--- src/rtl/msg_pkg.sv ---
// msg_pkg: shared character constants, state encoding and message lookup
package msg_pkg;
  localparam int DATA_W_DEF = 8;
  localparam int MSG_LEN_DEF = 11;
  localparam logic [7:0] CH_E = 8'h45;
  localparam logic [7:0] CH_N = 8'h4E;
  localparam logic [7:0] CH_G = 8'h47;
  localparam logic [7:0] CH_I = 8'h49;
  localparam logic [7:0] CH_R = 8'h52;
  typedef enum logic {IDLE, STREAM} state_t;
  function automatic logic [7:0] msg_char(input int i);
    case (i)
      0, 5, 6: return CH_E;
      1, 4, 9: return CH_N;
      2, 10:   return CH_G;
      3, 8:    return CH_I;
      7:       return CH_R;
      default: return 8'h00;
    endcase
  endfunction
endpackage

--- src/rtl/msg_table.sv ---
// msg_table: combinational index to character lookup, zero past the message
module msg_table
  import msg_pkg::*;
#(
  parameter int DATA_W = DATA_W_DEF,
  parameter int DEPTH = 16,
  parameter int ADDR_W = $clog2(DEPTH),
  parameter int MSG_LEN = MSG_LEN_DEF
) (
  input  logic [ADDR_W-1:0] idx,
  output logic [DATA_W-1:0] data
);
  // entries at or beyond the message length read as zero
  always_comb data = (int'(idx) < MSG_LEN && int'(idx) < DEPTH) ? DATA_W'(msg_char(int'(idx))) : '0;
endmodule

--- src/rtl/msg_rom_streamer.sv ---
// msg_rom_streamer: streams the character table over valid/ready with loop and abort
module msg_rom_streamer
  import msg_pkg::*;
#(
  parameter int DATA_W = DATA_W_DEF,
  parameter int DEPTH = 16,
  parameter int ADDR_W = $clog2(DEPTH),
  parameter int MSG_LEN = MSG_LEN_DEF,
  parameter int CNT_W = 8
) (
  input  logic              clk,
  input  logic              rst_n,
  input  logic              start,
  input  logic              loop_en,
  input  logic              abort,
  input  logic              out_ready,
  output logic              out_valid,
  output logic [DATA_W-1:0] out_data,
  output logic              out_last,
  output logic              busy,
  output logic              done,
  output logic [CNT_W-1:0]  msg_count
);
  if (MSG_LEN < 1 || MSG_LEN > DEPTH) begin : g_bad_len
    $error("msg_rom_streamer: MSG_LEN must be within 1..DEPTH");
  end
  state_t state, state_n;
  logic [ADDR_W-1:0] idx, idx_n;
  logic [DATA_W-1:0] tbl_data, data_n;
  logic [CNT_W-1:0] cnt_n;
  logic valid_n, done_n, xfer, at_last;
  assign xfer = out_valid & out_ready;
  assign at_last = int'(idx) == MSG_LEN - 1;
  assign out_last = out_valid & at_last;
  assign busy = state == STREAM;
  // the table is addressed by the next index so out_data can be registered
  msg_table #(.DATA_W(DATA_W), .DEPTH(DEPTH), .ADDR_W(ADDR_W), .MSG_LEN(MSG_LEN)) u_table (
    .idx(idx_n),
    .data(tbl_data)
  );
  assign data_n = valid_n ? tbl_data : '0;
  // next state: abort beats everything, start only from idle, advance on transfer
  always_comb begin
    state_n = state;
    idx_n = idx;
    valid_n = out_valid;
    done_n = 1'b0;
    cnt_n = msg_count;
    if (abort) begin
      state_n = IDLE;
      idx_n = '0;
      valid_n = 1'b0;
    end else if (state == IDLE && start) begin
      state_n = STREAM;
      idx_n = '0;
      valid_n = 1'b1;
    end else if (state == STREAM && xfer) begin
      if (!at_last) idx_n = idx + 1'b1;
      else begin
        cnt_n = msg_count + 1'b1;
        idx_n = '0;
        valid_n = loop_en;
        done_n = !loop_en;
        state_n = loop_en ? STREAM : IDLE;
      end
    end
  end
  // registered state and outputs, asynchronous reset
  always_ff @(posedge clk or negedge rst_n) begin
    if (!rst_n) begin
      state <= IDLE;
      idx <= '0;
      out_valid <= 1'b0;
      out_data <= '0;
      done <= 1'b0;
      msg_count <= '0;
    end else begin
      state <= state_n;
      idx <= idx_n;
      out_valid <= valid_n;
      out_data <= data_n;
      done <= done_n;
      msg_count <= cnt_n;
    end
  end
endmodule

--- config.mk ---
export PLATFORM = asap7
export DESIGN_NAME = msg_rom_streamer
export DESIGN_NICKNAME = d
export VERILOG_FILES = /design/src/rtl/msg_pkg.sv /design/src/rtl/msg_table.sv /design/src/rtl/msg_rom_streamer.sv
export SDC_FILE = /design/constraint.sdc
export NUM_CORES = 1
export LEC_CHECK = 0
export BUFFER_PORTS_ARGS = -buffer_cell BUFx2_ASAP7_75t_R
export CAP_MARGIN = 10
export CORE_MARGIN = 1
export CORE_UTILIZATION = 39
export CORNER = TC
export DETAILED_ROUTE_END_ITERATION = 12
export PLACE_DENSITY = 0.58
export SKIP_LAST_GASP = 1
export SLEW_MARGIN = 20
export SYNTH_ARGS = -nofsm -noshare
export SYNTH_HDL_FRONTEND = slang
export SYNTH_HIERARCHICAL = 1
export SYNTH_MINIMUM_KEEP_SIZE = 0
export SYNTH_SLANG_ARGS = --single-unit
--- constraint.sdc ---
# times in ps, capacitances in fF
create_clock -name clk -period 370 [get_ports clk]
set_input_delay 18.5 -clock clk [delete_from_list [all_inputs] [get_ports clk]]
set_output_delay 18.5 -clock clk [all_outputs]
set_load 10 [all_outputs]
--- asap7_excerpts/config.mk ---
# Excerpt of asap7/config.mk
# The design's config.mk overrides what is set with ?=.
export DONT_USE_CELLS          = *x1p*_ASAP7* *xp*_ASAP7*
export DONT_USE_CELLS          += SDF* ICG*
export MIN_ROUTING_LAYER       ?= M2
export MIN_CLK_ROUTING_LAYER   ?= M4
export MAX_ROUTING_LAYER       ?= M7
--- asap7_excerpts/tech.lef ---
# Excerpt of asap7/lef/asap7_tech_1x_201209.lef
LAYER M1
  TYPE ROUTING ;
  DIRECTION VERTICAL ;
  PITCH 0.036 ;
  WIDTH 0.018 ;
END M1
LAYER M2
  TYPE ROUTING ;
  DIRECTION HORIZONTAL ;
  WIDTH 0.018 ;
  PITCH 0.045 0.036 ;
END M2
LAYER M3
  TYPE ROUTING ;
  DIRECTION VERTICAL ;
  PITCH 0.036 ;
  WIDTH 0.018 ;
END M3
LAYER M4
  TYPE ROUTING ;
  DIRECTION HORIZONTAL ;
  PITCH 0.048 ;
  WIDTH 0.024 ;
END M4
LAYER M5
  TYPE ROUTING ;
  DIRECTION VERTICAL ;
  PITCH 0.048 ;
  WIDTH 0.024 ;
END M5
LAYER M6
  TYPE ROUTING ;
  DIRECTION HORIZONTAL ;
  PITCH 0.064 ;
  WIDTH 0.032 ;
END M6
LAYER M7
  TYPE ROUTING ;
  DIRECTION VERTICAL ;
  PITCH 0.064 ;
  WIDTH 0.032 ;
  TYPE ROUTING ;
  DIRECTION VERTICAL ;
END M7
# Excerpt of asap7/lef/asap7sc7p5t_28_R_1x_220121a.lef
SITE asap7sc7p5t
  CLASS CORE ;
  SIZE 0.054 BY 0.270 ;
END asap7sc7p5t
--- asap7_excerpts/setRC.tcl ---
# Excerpt of asap7/setRC.tcl
# kohm/um and fF/um, for estimates until the routed wires are extracted.
set_layer_rc -layer M2 -resistance 4.62311E-02 -capacitance 1.84542E-01
set_layer_rc -layer M3 -resistance 3.63251E-02 -capacitance 1.53955E-01
set_layer_rc -layer M4 -resistance 2.03083E-02 -capacitance 1.89434E-01
set_layer_rc -layer M5 -resistance 1.93005E-02 -capacitance 1.71593E-01
set_layer_rc -layer M6 -resistance 1.18619E-02 -capacitance 1.76146E-01
set_layer_rc -layer M7 -resistance 1.25311E-02 -capacitance 1.47030E-01
set_wire_rc -signal -resistance 3.23151E-02 -capacitance 1.73323E-01
set_wire_rc -clock -resistance 5.13971E-02 -capacitance 1.44549E-01
--- asap7_excerpts/cells.lib ---
/* Parts of the Liberty data used for synthesis and timing (excerpt, values as in the source). It
   holds, for a selection of cell families, the type with the most instances after synthesis (run
   1). Some cells of the worst setup path after layout (run 1) are included. Some of that path's
   arcs have their delay table, in full. All files have the units and conditions of the first. Other
   cells, attributes and tables are omitted. */
/* asap7/lib/NLDM/asap7sc7p5t_INVBUF_RVT_TT_nldm_220122.lib.gz */
library (asap7sc7p5t_INVBUF_RVT_TT_nldm_211120) {
  delay_model : table_lookup;
  capacitive_load_unit (1,ff);
  leakage_power_unit : "1pW";
  time_unit : "1ps";
  voltage_unit : "1V";
  input_threshold_pct_fall : 50;
  input_threshold_pct_rise : 50;
  nom_temperature : 25;
  nom_voltage : 0.7;
  output_threshold_pct_fall : 50;
  output_threshold_pct_rise : 50;
  slew_lower_threshold_pct_fall : 10;
  slew_lower_threshold_pct_rise : 10;
  slew_upper_threshold_pct_fall : 90;
  slew_upper_threshold_pct_rise : 90;
  operating_conditions (PVT_0P7V_25C) {
    process : 1;
    temperature : 25;
    voltage : 0.7;
  }
  lu_table_template (delay_template_7x7_x1) {
    variable_1 : input_net_transition;
    variable_2 : total_output_net_capacitance;
  }
  cell (INVx1_ASAP7_75t_R) {
    area : 0.04374;
    leakage_power () {
      value : 51.1588;
    }
    pin (Y) {
      direction : output;
      function : "!A";
      timing () {
        related_pin : "A";
        timing_sense : negative_unate;
        timing_type : combinational;
        cell_rise (delay_template_7x7_x1) {
          index_1 ("5, 10, 20, 40, 80, 160, 320");
          index_2 ("0.72, 1.44, 2.88, 5.76, 11.52, 23.04, 46.08");
          values ( \
            "6.90715, 9.84125, 15.5755, 26.9756, 49.6911, 95.0852, 185.841", \
            "8.69936, 11.6159, 17.3129, 28.738, 51.4415, 96.774, 187.526", \
            "11.5932, 15.2686, 21.1646, 32.4575, 55.0418, 100.506, 191.151", \
            "15.6899, 20.6986, 28.2361, 39.9619, 62.513, 107.798, 198.791", \
            "21.0838, 28.1233, 38.7407, 54.3196, 77.9532, 123.03, 213.516", \
            "28.5652, 38.3047, 53.061, 74.7708, 106.1, 154.007, 243.749", \
            "38.8422, 52.0426, 72.259, 102.852, 146.785, 210.057, 305.864" \
          );
        }
      }
    }
    pin (A) {
      direction : input;
      capacitance : 0.619928;
    }
  }
}
/* asap7/lib/NLDM/asap7sc7p5t_SEQ_RVT_TT_nldm_220123.lib */
library (asap7sc7p5t_SEQ_RVT_TT_nldm_220123) {
  cell (DFFASRHQNx1_ASAP7_75t_R) {
    area : 0.37908;
    leakage_power () {
      value : 288.555;
    }
    pin (QN) {
      direction : output;
      function : "IQN";
    }
    pin (CLK) {
      direction : input;
      capacitance : 0.462899;
    }
    pin (D) {
      direction : input;
      capacitance : 0.561679;
    }
    pin (RESETN) {
      direction : input;
      capacitance : 0.73979;
    }
    pin (SETN) {
      direction : input;
      capacitance : 1.07945;
    }
    ff (IQN,IQNN) {
      clear : "!SETN";
      clocked_on : "CLK";
      next_state : "!D";
      preset : "!RESETN";
    }
  }
}
/* asap7/lib/NLDM/asap7sc7p5t_SIMPLE_RVT_TT_nldm_211120.lib.gz */
library (asap7sc7p5t_SIMPLE_RVT_TT_nldm_211120) {
  lu_table_template (delay_template_7x7_x1) {
    variable_1 : input_net_transition;
    variable_2 : total_output_net_capacitance;
  }
  cell (AND2x2_ASAP7_75t_R) {
    area : 0.08748;
    leakage_power () {
      value : 149.786;
    }
    pin (Y) {
      direction : output;
      function : "(A * B)";
      timing () {
        related_pin : "A";
        timing_sense : positive_unate;
        timing_type : combinational;
        cell_rise (delay_template_7x7_x1) {
          index_1 ("5, 10, 20, 40, 80, 160, 320");
          index_2 ("1.44, 2.88, 5.76, 11.52, 23.04, 46.08, 92.16");
          values ( \
            "19.6216, 23.2398, 29.5261, 41.2692, 64.2117, 109.877, 201.055", \
            "20.8447, 24.452, 30.7625, 42.4974, 65.4453, 111.108, 202.296", \
            "23.1758, 26.7769, 33.0713, 44.8158, 67.7661, 113.436, 204.627", \
            "27.0086, 30.6699, 37.0588, 48.8393, 71.7961, 117.465, 208.665", \
            "32.5151, 36.3332, 42.7729, 54.6231, 77.6868, 123.309, 214.527", \
            "39.8193, 43.8073, 50.371, 62.3047, 85.3801, 131.204, 222.435", \
            "48.5292, 52.9211, 59.8554, 71.9447, 95.0165, 140.764, 232.079" \
          );
        }
      }
    }
    pin (A) {
      direction : input;
      capacitance : 0.483326;
    }
    pin (B) {
      direction : input;
      capacitance : 0.526322;
    }
  }
  cell (OR2x2_ASAP7_75t_R) {
    area : 0.08748;
    pin (Y) {
      direction : output;
      function : "(A) + (B)";
      timing () {
        related_pin : "A";
        timing_sense : positive_unate;
        timing_type : combinational;
        cell_fall (delay_template_7x7_x1) {
          index_1 ("5, 10, 20, 40, 80, 160, 320");
          index_2 ("1.44, 2.88, 5.76, 11.52, 23.04, 46.08, 92.16");
          values ( \
            "23.2918, 26.7255, 32.4017, 42.4112, 61.4513, 99.0137, 173.956", \
            "24.6665, 28.09, 33.7801, 43.8243, 62.8844, 100.444, 175.38", \
            "27.2694, 30.695, 36.3814, 46.4346, 65.4767, 103.042, 177.969", \
            "31.9169, 35.3714, 41.1203, 51.1075, 70.1353, 107.706, 182.579", \
            "38.7276, 42.3863, 48.3044, 58.5858, 77.6791, 115.239, 190.132", \
            "48.0485, 51.9842, 58.2556, 68.774, 88.0652, 125.72, 200.74", \
            "60.8858, 65.2665, 72.0401, 82.9915, 102.564, 140.017, 214.952" \
          );
        }
      }
    }
    pin (A) {
      direction : input;
      capacitance : 0.506717;
    }
    pin (B) {
      direction : input;
      capacitance : 0.520764;
    }
  }
  cell (OR4x1_ASAP7_75t_R) {
    area : 0.10206;
    leakage_power () {
      value : 88.8269;
    }
    pin (Y) {
      direction : output;
      function : "(A) + (B) + (C) + (D)";
    }
    pin (A) {
      direction : input;
      capacitance : 0.596175;
    }
    pin (B) {
      direction : input;
      capacitance : 0.551855;
    }
    pin (C) {
      direction : input;
      capacitance : 0.547777;
    }
    pin (D) {
      direction : input;
      capacitance : 0.567232;
    }
  }
}
Yosys cells after proc, flatten, opt, wreduce, memory -nomap -nowiden
Memory sizes are Yosys's and may differ from the RTL's.
Index checks and enable logic that the tools add are counted.
{"block": "word_totals", "memories": 1, "register_bits": 23, "elab_cells": 42, "rom_bits": 96}
{"memory": "(no name shown)", "depth": 16, "word_bits": 6, "read_ports": 1, "rd_ports_with_merged_regs": 0, "write_ports": 0, "line_no": "msg_pkg.sv:12", "text": "case (i)"}
{"block": "op_classes", "reduce_logical": 7, "order_cmp": 1, "n_eq_ne": 1, "n_bitwise": 5, "add_sub_neg": 2, "n_mux": 19}
{"op": "$mux W4", "n": 4}
{"op": "$mux W8", "n": 2}
{"op": "$mux W1", "n": 13}
{"op": "$add A8 B1 Y8 const B", "n": 1}
{"op": "$reduce_bool A3 Y1", "n": 2}
{"op": "$add A4 B1 Y4 const B", "n": 1}
{"op": "$eq A4 B4 Y1 const B", "n": 1}
{"op": "$lt A4 B4 Y1 const B", "n": 1}
{"op": "$reduce_and A4 Y1", "n": 1}
{"op": "$not A1 Y1", "n": 3}
{"op": "$and A1 B1 Y1", "n": 2}
{"op": "$logic_and A1 B1 Y1", "n": 2}
{"op": "$reduce_and A2 Y1", "n": 1}
{"op": "$logic_not A1 Y1", "n": 1}

Depth between registers and ports, before layout
Gate-level depths: netlist (run 1).
{"block": "depth", "depth_word": 8, "depth_mapped": 10, "depth_no_buf": 9}

Hierarchy
The synthesis (run 1) kept the hierarchy.
{"module": "msg_rom_streamer", "area_per_inst_um2": 16.053, "n_inst": 1, "cells_per_inst": 103, "seq_area_each_um2": 8.719}
{"module": "msg_table", "area_per_inst_um2": 2.027, "n_inst": 1, "cells_per_inst": 24, "seq_area_each_um2": 0.000}

Worst setup path after synthesis (run 1)
No wires, ideal clock.
{"block": "synth_path", "kind": "flip-flop to flip-flop", "startpoint": "reg state (netlist: busy)", "endpoint": "reg out_data[3]", "arrival_time_ps": 317.6, "slack_ps": 33.7, "setup_time_ps": 18.8, "path_buffers": 0, "required_time_ps": 351.2, "period_less_slack_ps": 336.3, "stages_incl_launch_ff": 9, "cell_sequence": "DFFASRHQNx1 -> OR2x2 -> OR5x1 -> XOR2x2 -> OA211x2 -> INVx1 -> AND2x2 -> AO32x1 -> AND2x2"}
{"block": "synth_via", "elab_chain_len": 7, "word_cells_on_any_way": 13}
{"item": "start: declaration", "line_no": "msg_rom_streamer.sv:27", "text": "state_t state, state_n;"}
{"item": "start signal: assignment", "line_no": "msg_rom_streamer.sv:78", "text": "state <= state_n;"}
{"item": "$logic_and A1 B1 Y1 / $not A1 Y1 (equally long branches)", "line_no": "msg_rom_streamer.sv:57, msg_rom_streamer.sv:53"}
{"item": "$mux W4 / $logic_and A1 B1 Y1 (equally long branches)", "line_no": "msg_rom_streamer.sv:57, msg_rom_streamer.sv:53"}
{"item": "$mux W4 (*)", "line_no": "msg_rom_streamer.sv:53", "text": "end else if (state == IDLE && start) begin"}
{"item": "$mux W4 (*)", "line_no": "msg_rom_streamer.sv:49", "text": "if (abort) begin"}
{"item": "named net idx_n[3]", "line_no": "msg_rom_streamer.sv:28", "text": "logic [ADDR_W-1:0] idx, idx_n;"}
{"item": "$mem_v2 Z16 W6 / $lt A4 B4 Y1 (equally long branches)"}
{"item": "$mux W8 (*)", "line_no": "msg_table.sv:14", "text": "always_comb data = (int'(idx) < MSG_LEN && int'(idx) < DEPTH) ? DATA_W'(msg_char(int'(idx))) : '0;"}
{"item": "named net tbl_data[3]", "line_no": "msg_rom_streamer.sv:29", "text": "logic [DATA_W-1:0] tbl_data, data_n;"}
{"item": "$mux W8 (*)", "line_no": "msg_rom_streamer.sv:41", "text": "assign data_n = valid_n ? tbl_data : '0;"}
{"item": "named net data_n[3]", "line_no": "msg_rom_streamer.sv:29"}
{"item": "end signal: assignment", "line_no": "msg_rom_streamer.sv:81", "text": "out_data <= data_n;"}
{"item": "end: declaration", "line_no": "msg_rom_streamer.sv:18", "text": "output logic [DATA_W-1:0] out_data,"}
Mark *: on every way through the listed nets, which the timed path passes. The rest lies on a longest branch.
A chain may end at the register's enable or synchronous reset.

Final worst setup path (run 1)
{"block": "layout_path", "startpoint": "reg idx[1]", "endpoint": "reg out_data[3]"}
{"block": "layout_via", "elab_chain_len": 8, "word_cells_on_any_way": 14}
{"item": "start: declaration", "line_no": "msg_rom_streamer.sv:28"}
{"item": "start signal: assignment", "line_no": "msg_rom_streamer.sv:79", "text": "idx <= idx_n;"}
{"item": "$add A4 B1 Y4 / $eq A4 B4 Y1 (equally long branches)", "line_no": "msg_rom_streamer.sv:58, msg_rom_streamer.sv:33"}
{"item": "$mux W4 (*)", "line_no": "msg_rom_streamer.sv:58", "text": "if (!at_last) idx_n = idx + 1'b1;"}
{"item": "$mux W4 (*)", "line_no": "msg_rom_streamer.sv:57", "text": "end else if (state == STREAM && xfer) begin"}
{"item": "$mux W4 (*)", "line_no": "msg_rom_streamer.sv:53"}
{"item": "$mux W4 (*)", "line_no": "msg_rom_streamer.sv:49"}
{"item": "named net idx_n[3]", "line_no": "msg_rom_streamer.sv:28"}
{"item": "$mem_v2 Z16 W6 / $lt A4 B4 Y1 (equally long branches)"}
{"item": "$mux W8 (*)", "line_no": "msg_table.sv:14"}
{"item": "named net tbl_data[3]", "line_no": "msg_rom_streamer.sv:29"}
{"item": "$mux W8 (*)", "line_no": "msg_rom_streamer.sv:41"}
{"item": "named net data_n[3]", "line_no": "msg_rom_streamer.sv:29"}
Marked as above.

The excerpt's cells in the synthesized netlist (run 1)
{"cell_type": "INVx1", "n": 25, "area_um2": 1.094}
{"cell_type": "DFFASRHQNx1", "n": 23, "area_um2": 8.719}
{"cell_type": "AND2x2", "n": 12, "area_um2": 1.050}
{"cell_type": "OR4x1", "n": 7, "area_um2": 0.714}
{"cell_type": "OR2x2", "n": 2, "area_um2": 0.175}
{"cell_type": "other types (26)", "n": 58, "area_um2": 6.328}
{"cell_type": "total", "n": 127, "area_um2": 18.079}

Slew, load and delay along the final worst setup path (run 1)
Extracted parasitics: loads include the wires, and delays are computed at the effective capacitance, not at the whole load.
{"block": "layout_launch", "kind": "flip-flop to flip-flop", "launch_clk_at_ps": 48.9}
{"cell_type": "DFFASRHQNx1", "arc": "CLK -> QN", "edges": "rise -> fall", "wire_delay_in_ps": 0.0, "in_slew_ps": 40.2, "output_load_fF": 2.99, "cell_delay_ps": 78.4, "t_out_ps": 127.3}
{"cell_type": "OR2x2", "arc": "A -> Y", "edges": "fall -> fall", "wire_delay_in_ps": 0.4, "in_slew_ps": 39.5, "output_load_fF": 0.60, "cell_delay_ps": 29.8, "t_out_ps": 157.4}
{"cell_type": "OR5x1", "arc": "E -> Y", "edges": "fall -> fall", "wire_delay_in_ps": 0.0, "in_slew_ps": 9.0, "output_load_fF": 1.63, "cell_delay_ps": 51.7, "t_out_ps": 209.2}
{"cell_type": "XOR2x2", "arc": "B -> Y", "edges": "fall -> fall", "wire_delay_in_ps": 0.1, "in_slew_ps": 23.6, "output_load_fF": 0.53, "cell_delay_ps": 28.9, "t_out_ps": 238.2}
{"cell_type": "OA211x2", "arc": "B -> Y", "edges": "fall -> fall", "wire_delay_in_ps": 0.0, "in_slew_ps": 9.2, "output_load_fF": 3.29, "cell_delay_ps": 41.4, "t_out_ps": 279.6}
{"cell_type": "INVx1", "arc": "A -> Y", "edges": "fall -> rise", "wire_delay_in_ps": 0.3, "in_slew_ps": 22.1, "output_load_fF": 4.35, "cell_delay_ps": 27.6, "t_out_ps": 307.5}
{"cell_type": "AND2x2", "arc": "B -> Y", "edges": "rise -> rise", "wire_delay_in_ps": 0.3, "in_slew_ps": 43.2, "output_load_fF": 0.55, "cell_delay_ps": 27.4, "t_out_ps": 335.2}
{"cell_type": "AO32x1", "arc": "A3 -> Y", "edges": "rise -> rise", "wire_delay_in_ps": 0.0, "in_slew_ps": 9.0, "output_load_fF": 0.61, "cell_delay_ps": 23.3, "t_out_ps": 358.5}
{"cell_type": "AND2x2", "arc": "A -> Y", "edges": "rise -> rise", "wire_delay_in_ps": 0.0, "in_slew_ps": 13.1, "output_load_fF": 0.67, "cell_delay_ps": 19.7, "t_out_ps": 378.2}
{"block": "layout_capture", "arrival_time_ps": 378.3, "required_time_ps": 405.1, "slack_ps": 26.8}

==> flow_metrics.env, run 1 <==
export IMPL_worst_slew_margin_rel_pct=67.4
export IMPL_max_cap_violations=0
export IMPL_synth_yosys_seq_area_share_pct=48.2
export IMPL_grt_max_degree=24
export IMPL_cell_accounting_for_the_most_synthesized_area="DFFASRHQNx1"
export IMPL_numPortBuffers=25
export IMPL_tritoncts="done"
export IMPL_gr_usage_all_layers_pct=5.27
export IMPL_fmax_mhz=2910
export IMPL_path_clk_slew_ps=40
export IMPL_drt_iter0_drc=18
export IMPL_synth_cell_type_count=31
export IMPL_diodes=0
export IMPL_worst_ir_drop_vdd_mv=1.21
export IMPL_cts_buffers=3
export IMPL_critical_path_top_cell_by_count="AND2x2"
export IMPL_power_static_leakage_nw=15.8
export IMPL_cellPowerDensity_nw_per_um2=5490
export IMPL_whs_ps=4.92
export IMPL_grt_m3_usage_pct=9.39
export IMPL_wire_per_inst_um=1.36
export IMPL_cts_htree_levels=1
export IMPL_detailedPlacementHpwl_um=235
export IMPL_placeableCoreArea_sq_um=43.7
export IMPL_postSynthCellCount=127
export IMPL_timing_critical_path_cells="OR2x2 > OR5x1 > XOR2x2 > OA211x2 > INVx1 > AND2x2 > AO32x1 > AND2x2"
export IMPL_critical_path_max_fanout=7
export IMPL_chipHeight_um=8.81
export IMPL_crit_path_depth=8
export IMPL_setup_violations=0
export IMPL_final_nets=189
export IMPL_multi_input_area_sq_um=7.61
export IMPL_synth_warn=33
export IMPL_floorplan_rows=24
export IMPL_buffers_plus_inverters_on_the_worst_setup_path=1
export IMPL_route_final_wire_length_um=312
export IMPL_gp_congestion=0.492
export IMPL_final_period_utilization_pct=92.7
export IMPL_grt_first_pass_wirelength_um=515
export IMPL_syn_to_final_growth_pct=26.8
export IMPL_initial_core_util_pct=41.3
export IMPL_post_route_cells_drive_above_1_share_pct=35.7
export IMPL_placed_cell_area_sq_um=22.1
export IMPL_tritoncts_num_sinks=23
export IMPL_post_layout_total_power_uw=126
export IMPL_boundaryPins=26
export IMPL_cp_slowest_cell="DFFASRHQNx1"
export IMPL_layout_cells_excl_fill=230
export IMPL_finalHoldViolations=0
export IMPL_avgViaCountPerCell=5.32
export IMPL_count_of_buffers_added_by_post_cts_timing_repair_for_setup=0
export IMPL_clock_root_buffer="BUFx2"
export IMPL_placed_cells_incl_taps=221
export IMPL_seqCellArea_sq_um=8.72
export IMPL_rsz0062_at_grt="no"
export IMPL_critPathKind="register to register"
export IMPL_insertion_delay_ps=49
export IMPL_final_setup_skew_ps=4.19
export IMPL_worstSetupStartpointType="register"
export IMPL_finish_instance_area_sq_um=22.9
export IMPL_worst_pin_slew_ps=104
export IMPL_drcViolationCount=0
export IMPL_synth_area_leaders="DFFASRHQNx1 48%, INVx1 6.0%, AND2x2 5.8%"
export IMPL_die_w_um=8.81
export IMPL_cp_slowest_stage_delay_ps=78
export IMPL_number_of_fillers_in_the_final_layout=239
export IMPL_worstSetupEndpointType="register"
export IMPL_worst_ep_arrival_time_ps=378
export IMPL_overflow=0
export IMPL_detail_route_first_pass_iterations=2
export IMPL_floorplan_die_area_sq_um=77.6
export IMPL_hold_path_class="input pin to async pin"
export IMPL_critPathRequiredTime_ps=405
export IMPL_gr_util_m2_pct=12.6
export IMPL_yosysTopAreaCellShare_pct=48.2
export IMPL_netlist_area_sq_um=18.1
export IMPL_routed_via_count=1223
export IMPL_cp_top_family="simple AND/OR/NAND/NOR gates"
export IMPL_slew_viol_final=0
export IMPL_totalNegativeSetupSlack_ps=0
export IMPL_max_clock_path_buffers=2
export IMPL_syn_area_per_cell_sq_um=0.142
export IMPL_drt_antenna_violating_nets=0
export IMPL_first_global_vias=1139
export IMPL_top_usage_layer="M2"
export IMPL_outcome="finished clean"
export IMPL_postSynthRegisterBits=23
export IMPL_gr_usage_m4_pct=1.65
export IMPL_worstRegToRegCells=8
export IMPL_period_needed_ps=343
==> worst min-delay path, cell delays in order <==
cell	delay (ps)
BUFx2	13
BUFx2	16
BUFx2	50
==> cell families (layout without fill, tap and decap cells) <==
family	Yosys count	count (layout)	synth area share, %
simple gates	43	43	22.9
other cells	2	25	0.484
xor+xnor	9	9	8.31
compound gates	18	18	10.9
buf+inv	32	64	9.19
flops	23	23	48.2
==> placed cells by master, fill, tap and decap left out, types with 2 or more instances in the layout <==
cell	Yosys	routed
AND4x1	2	2
OA21x2	4	4
NOR2x1	2	2
DFFASRHQNx1	23	23
AND3x1	3	3
BUFx2	4	33
XNOR2x1	4	4
OR5x1	4	4
AO21x1	7	7
NAND2x1	2	2
OR4x1	7	7
AOI211x1	2	2
INVx1	25	25
XNOR2x2	4	4
BUFx3	0	3
TIEHIx1	1	23
AND2x2	12	12
TIELOx1	1	2
OR3x1	6	6
OR2x2	2	2
==> routing by layer <==
| layer | up-vias | routed length [um] |
|---|---|---|
| M1 | 491 | - |
| M7 | - | 0 |
| M3 | 50 | 141 |
| M2 | 668 | 136 |
| M6 | 0 | 0 |
| M5 | 0 | 10 |
| M4 | 14 | 23 |
==> final timing paths <==
kind                               from           end  slack [ps]
max reg2reg                      idx[1]   out_data[3]          27
min in group clk                  start          busy           8
max                              idx[1]   out_data[3]          27
max in group asynchronous         rst_n   out_data[4]         335
min                               rst_n          done           5
min reg2reg                msg_count[6]  msg_count[6]          73
==> what timing repair did <==
action / CTS / global route
resized for setup: 0 / 0
hold buffers: 5 / 0
hold endpoints to repair: 25 / 0
==> synth_stat cells (all sizes together) <==
| cell | number |
|---|---|
| NOR3 | 1 |
| OA21 | 4 |
| OR2 | 3 |
| OR4 | 8 |
| AO32 | 1 |
| NAND2 | 2 |
| DFFASRHQN | 23 |
| NOR2 | 2 |
| TIEHI | 1 |
| BUF | 5 |
| INV | 27 |
| OR5 | 4 |
| AOI21 | 1 |
| OAI21 | 1 |
| OA211 | 1 |
| AOI211 | 2 |
| TIELO | 1 |
| XOR2 | 1 |
| OR3 | 6 |
| AND2 | 12 |
| XNOR2 | 8 |
| AO22 | 1 |
| AO21 | 7 |
| AND4 | 2 |
| AND3 | 3 |
==> state kept, by name, summed over array words and instances (netlist names) <==
register,flops
idx,4
msg_count,8
out_valid,1
done,1
out_data,8
busy,1
==> where the power goes <==
group | switching [mW] | total (mW) | internal [mW]
Combinational | 0.0215 | 0.0305 | 0.00902
Sequential | 0.00245 | 0.0525 | 0.0501
Clock | 0.0230 | 0.0427 | 0.0197
==> final cells by class <==
cell class	count	area share, %
Clock buffer	4	1.84
Inverter	27	5.34
Multi-Input combinational cell	70	33.2
Sequential cell	23	38.0
Tap cell	48	6.11
Tie cell	25	4.77
Timing Repair Buffer	33	10.7
==> stage by stage <==
stage | setup WS [ps] | util (%)
after floorplan | 33.7 | -
after global placement | 37.9 | 50.6
after detailed placement | 36.1 | 50.6
after CTS | 28.4 | 52.4
after global routing | 18.0 | 52.4
final | 26.8 | 52.4
(Power assumes the default switching activity.)
==> run 2: changes to the inputs <==
TNS_END_PERCENT = 10   (was unset)
clock period = 330 ps   (was 370 ps; I/O delays follow)
==> flow_metrics.env, run 2 (synthesis gave the netlist of run 1 again) <==
export IMPL_outcome="finished clean"
export IMPL_post_layout_total_power_uw=129
export IMPL_boundaryPins=26
export IMPL_worst_slew_margin_rel_pct=65.5
export IMPL_critical_path_reg2reg_endpoint="out_data[3]"
export IMPL_drcViolationCount=0
export IMPL_path_clk_slew_ps=37
export IMPL_final_period_utilization_pct=97.7
export IMPL_grt_max_degree=24
export IMPL_ff2ff_setup_slack_ps=8
export IMPL_pre_cts_ws_ps=9.66
export IMPL_worstSetupEndpointType="register"
export IMPL_slew_viol_final=0
export IMPL_placed_cell_area_sq_um=22.5
export IMPL_detailedPlacementHpwl_um=238
export IMPL_drt_antenna_violating_nets=0
export IMPL_r2r_start="idx[1]"
export IMPL_wire_per_inst_um=1.32
export IMPL_tritoncts="done"
export IMPL_hold_path_class="input pin to async pin"
export IMPL_finish_instance_area_sq_um=23.2
export IMPL_gr_usage_all_layers_pct=5.33
export IMPL_critPathKind="register to register"
export IMPL_seqCellArea_sq_um=8.72
export IMPL_route_final_wire_length_um=311
export IMPL_cellPowerDensity_nw_per_um2=5570
export IMPL_worst_ir_drop_vdd_mv=1.22
export IMPL_insertion_delay_ps=48
export IMPL_pnr_worst_setup_slack_ps=7.62
export IMPL_max_cap_violations=0
export IMPL_worst_ep_arrival_time_ps=359
export IMPL_setup_violations=0
export IMPL_worst_pin_slew_ps=110
export IMPL_layout_common_cells="34 x BUFx2, 24 x INVx1, 23 x DFFASRHQNx1, 23 x TIEHIx1, 12 x AND2x2"
export IMPL_cts_buffers=3
export IMPL_critPathRequiredTime_ps=367
export IMPL_worst_setup_path_startpoint="idx[1]"
export IMPL_worstRegToRegCells=8
export IMPL_finalHoldViolations=0
export IMPL_overflow=0
export IMPL_layout_commonest_cell="BUFx2"
export IMPL_worstSetupStartpointType="register"
export IMPL_cts_resized_gates=0
export IMPL_drt_iter0_drc=32
export IMPL_gp_congestion=0.485
export IMPL_max_clock_path_buffers=2
export IMPL_avgViaCountPerCell=5.38
export IMPL_floorplan_die_area_sq_um=77.6
export IMPL_floorplan_rows=24
export IMPL_clock_root_buffer="BUFx2"
export IMPL_fmax_mhz=3100
export IMPL_cts_htree_levels=1
export IMPL_grt_first_pass_wirelength_um=534
export IMPL_die_w_um=8.81
export IMPL_largest_registers="msg_count (8), out_data (8), idx (4)"
export IMPL_first_global_vias=1169
export IMPL_final_setup_skew_ps=3.98
export IMPL_multi_input_area_sq_um=7.61
export IMPL_critical_path_max_fanout=7
export IMPL_final_nets=194
export IMPL_detail_route_first_pass_iterations=3
export IMPL_period_needed_ps=322
export IMPL_placeableCoreArea_sq_um=43.7
export IMPL_number_of_fillers_in_the_final_layout=250
export IMPL_post_route_cells_drive_above_1_share_pct=38.0
export IMPL_tritoncts_num_sinks=23
export IMPL_initial_core_util_pct=41.3
export IMPL_routed_via_count=1264
export IMPL_power_static_leakage_nw=16.7
export IMPL_numPortBuffers=25
export IMPL_diodes=0
export IMPL_chipHeight_um=8.81
export IMPL_syn_to_final_growth_pct=28.5
## run 2: how the worst max path moves through the flow
stage	endpoint	slack, ps	cells past startpoint
finish	out_data[3]	8	8
detailed placement	out_data[3]	10	8
floorplan	out_data[1]	-0.9	9
global route	out_data[3]	-0.5	8
CTS	out_data[3]	6	8
global placement	out_data[1]	14	8
## run 2: final cells by class
| type | instances | share of cell area [%] |
|---|---|---|
| multi-input combinational | 70 | 32.7 |
| inverter | 27 | 5.33 |
| timing repair buffer | 38 | 12.4 |
| clock buffer | 4 | 1.25 |
| sequential | 23 | 37.5 |
| tie | 25 | 4.71 |
| tap | 48 | 6.02 |
## run 2: repair_timing
| item | CTS | global route |
|---|---|---|
| endpoints found under the setup margin | 0 | 3 |
| endpoints found under the hold margin | 25 | 0 |
| setup buffers | 0 | 1 |
| hold buffers | 5 | 0 |
## run 2: worst max-delay path, stage by stage, from the launching register on
cell	delay (ps)
DFFASRHQNx1	72
OR2x2	29
OR5x1	52
XOR2x2	29
OA211x2	43
INVx2	20
AND2x2	23
AO32x1	23
AND2x2	19
## run 2: where the power goes
part / switching [mW] / internal (mW)
clock: 0.0236 / 0.0124
sequential: 0.00257 / 0.0562
combinational: 0.0242 / 0.0103
total: 0.0504 / 0.0789
## run 2: layer usage
metal / GRT usage, % / part of all wire [%] / wire, um / vias to the layer above
M3: 10.2 / 50 / 154 / 54
M1: - / - / - / 500
M6: 0 / 0 / 0 / 0
M4: 1.92 / 6.8 / 21 / 16
M7: 0 / 0 / 0 / -
M5: 1.89 / 3.5 / 11 / 0
M2: 12.0 / 40 / 123 / 694
## run 2: stage by stage
| step | hold slack [ps] | cells | TNS, ps | utilization [%] |
|---|---|---|---|---|
| floorplan | -4.66 | 150 | -0.941 | - |
| global placement | 35.7 | 225 | 0 | 51.4 |
| detailed placement | 36.6 | 225 | 0 | 51.4 |
| CTS | 5.89 | 234 | 0 | 52.9 |
| global route | 5.26 | 235 | -0.545 | 53.1 |
| finish | 2.64 | 235 | 0 | 53.1 |
==> run 3: changes to the inputs <==
HOLD_SLACK_MARGIN = 3.0   (was unset)
PLACE_DENSITY = 0.72   (was 0.58)
==> flow_metrics.env, run 3 (synthesis gave the netlist of run 1 again) <==
export IMPL_outcome="finished clean"
export IMPL_r2r_start="idx[0]"
export IMPL_critical_path_reg2reg_endpoint="out_data[1]"
export IMPL_worst_ep_arrival_time_ps=357
export IMPL_post_route_cells_drive_above_1_share_pct=38.3
export IMPL_initial_core_util_pct=41.3
export IMPL_route_final_wire_length_um=323
export IMPL_whs_ps=4.68
export IMPL_diodes=0
export IMPL_first_global_vias=1234
export IMPL_ff2ff_setup_slack_ps=7
export IMPL_worstRegToRegCells=8
export IMPL_cts_htree_levels=1
export IMPL_worst_pin_slew_ps=101
export IMPL_largest_registers="msg_count (8), out_data (8), idx (4)"
export IMPL_tritoncts_num_sinks=23
export IMPL_cp_slowest_stage_delay_ps=82
export IMPL_critical_path_top_cell_by_count="AOI211x1"
export IMPL_detailedPlacementHpwl_um=254
export IMPL_floorplan_rows=24
export IMPL_multi_input_area_sq_um=7.61
export IMPL_placeableCoreArea_sq_um=43.7
export IMPL_finalHoldViolations=0
export IMPL_gr_usage_all_layers_pct=5.28
export IMPL_chipHeight_um=8.81
export IMPL_boundaryPins=26
export IMPL_worst_slew_margin_rel_pct=68.6
export IMPL_layout_commonest_cell="BUFx2"
export IMPL_worstSetupStartpointType="register"
export IMPL_die_w_um=8.81
export IMPL_overflow=0
export IMPL_timing_critical_path_cells="INVx2 > OR4x2 > AOI211x1 > AOI211x1 > NAND2x1 > AND3x1 > AO21x1 > AND2x2"
export IMPL_syn_to_final_growth_pct=29.1
export IMPL_grt_max_degree=24
export IMPL_cp_slowest_cell="DFFASRHQNx1"
export IMPL_clock_root_buffer="BUFx2"
export IMPL_seqCellArea_sq_um=8.72
export IMPL_numPortBuffers=25
export IMPL_drcViolationCount=0
export IMPL_tritoncts="done"
export IMPL_insertion_delay_ps=49
export IMPL_critical_path_max_fanout=7
export IMPL_routed_via_count=1277
export IMPL_rsz0062_at_grt="yes"
export IMPL_avgViaCountPerCell=5.41
export IMPL_floorplan_die_area_sq_um=77.6
export IMPL_worst_ir_drop_vdd_mv=1.47
export IMPL_grt_first_pass_wirelength_um=512
export IMPL_path_clk_slew_ps=39
export IMPL_power_static_leakage_nw=16.8
export IMPL_final_setup_skew_ps=4.56
export IMPL_post_layout_total_power_uw=131
export IMPL_max_cap_violations=0
export IMPL_gp_congestion=0.514
export IMPL_worstSetupEndpointType="register"
export IMPL_critPathRequiredTime_ps=364
export IMPL_fmax_mhz=3090
export IMPL_buffers_plus_inverters_on_the_worst_setup_path=1
export IMPL_critPathKind="register to register"
export IMPL_slew_viol_final=0
export IMPL_drt_antenna_violating_nets=0
export IMPL_final_period_utilization_pct=98.0
export IMPL_final_nets=195
export IMPL_period_needed_ps=323
export IMPL_detail_route_first_pass_iterations=3
export IMPL_wire_per_inst_um=1.37
export IMPL_cp_top_family="simple AND/OR/NAND/NOR gates"
export IMPL_drt_iter0_drc=30
export IMPL_setup_violations=0
export IMPL_layout_common_cells="34 x BUFx2, 24 x INVx1, 23 x DFFASRHQNx1, 23 x TIEHIx1, 12 x AND2x2"
export IMPL_number_of_fillers_in_the_final_layout=237
export IMPL_hold_path_class="input pin to async pin"
export IMPL_final_core_utilization_pct=53.4
export IMPL_max_clock_path_buffers=2
export IMPL_cts_buffers=3
export IMPL_cellPowerDensity_nw_per_um2=5610
==> run 3: worst max path at each step <==
stage,startpoint,cells past startpoint,to
2_1_floorplan,idx[0],9,out_data[1]
3_3_place_gp,idx[1],8,out_data[3]
3_5_place_dp,idx[1],8,out_data[3]
4_1_cts,idx[1],8,out_data[3]
5_1_grt,idx[0],8,out_data[1]
6_report,idx[0],8,out_data[1]
==> run 3: worst min-delay path: stages <==
cell and delay [ps]:
BUFx2 13, BUFx2 15, BUFx2 50
==> run 3: routing by layer <==
metal | up-vias | routed length, um | GRT usage (%)
M7 | - | 0 | 0
M6 | 0 | 0 | 0
M5 | 0 | 30 | 4.51
M4 | 25 | 21 | 1.22
M3 | 54 | 161 | 10.9
M2 | 695 | 109 | 9.39
M1 | 503 | - | -
==> run 3: metrics by stage <==
stage / TNS [ps] / setup WS, ps / area, sq um / cells
3_5_place_dp: 0 / 4.13 / 22.6 / 226
3_3_place_gp: 0 / 6.85 / 22.6 / 226
4_1_cts: 0 / 0.318 / 23.2 / 235
6_report: 0 / 6.68 / 23.3 / 236
5_1_grt: -4.02 / -3.66 / 23.3 / 236
2_1_floorplan: -0.941 / -0.941 / 19.1 / 150
==> run 3: cell type report <==
| class | count | area share, % |
|---|---|---|
| repair buffers | 39 | 12.7 |
| well taps | 48 | 6.00 |
| multi-input cells | 70 | 32.6 |
| clock buffers | 4 | 1.25 |
| inverters | 27 | 5.37 |
| tie cells | 25 | 4.68 |
| flip-flops and latches | 23 | 37.4 |
==> run 3: power breakdown <==
group | switching (mW) | internal (mW)
clock network | 0.0246 | 0.0124
registers | 0.00246 | 0.0562
logic | 0.0247 | 0.0106
==> run 3: what timing repair did <==
| item | in CTS | in global routing |
|---|---|---|
| hold buffers | 5 | 0 |
| hold endpoints to repair | 25 | 0 |
| gates resized for setup | 0 | 1 |
| setup buffers | 0 | 1 |
| setup endpoints to repair | 0 | 3 |
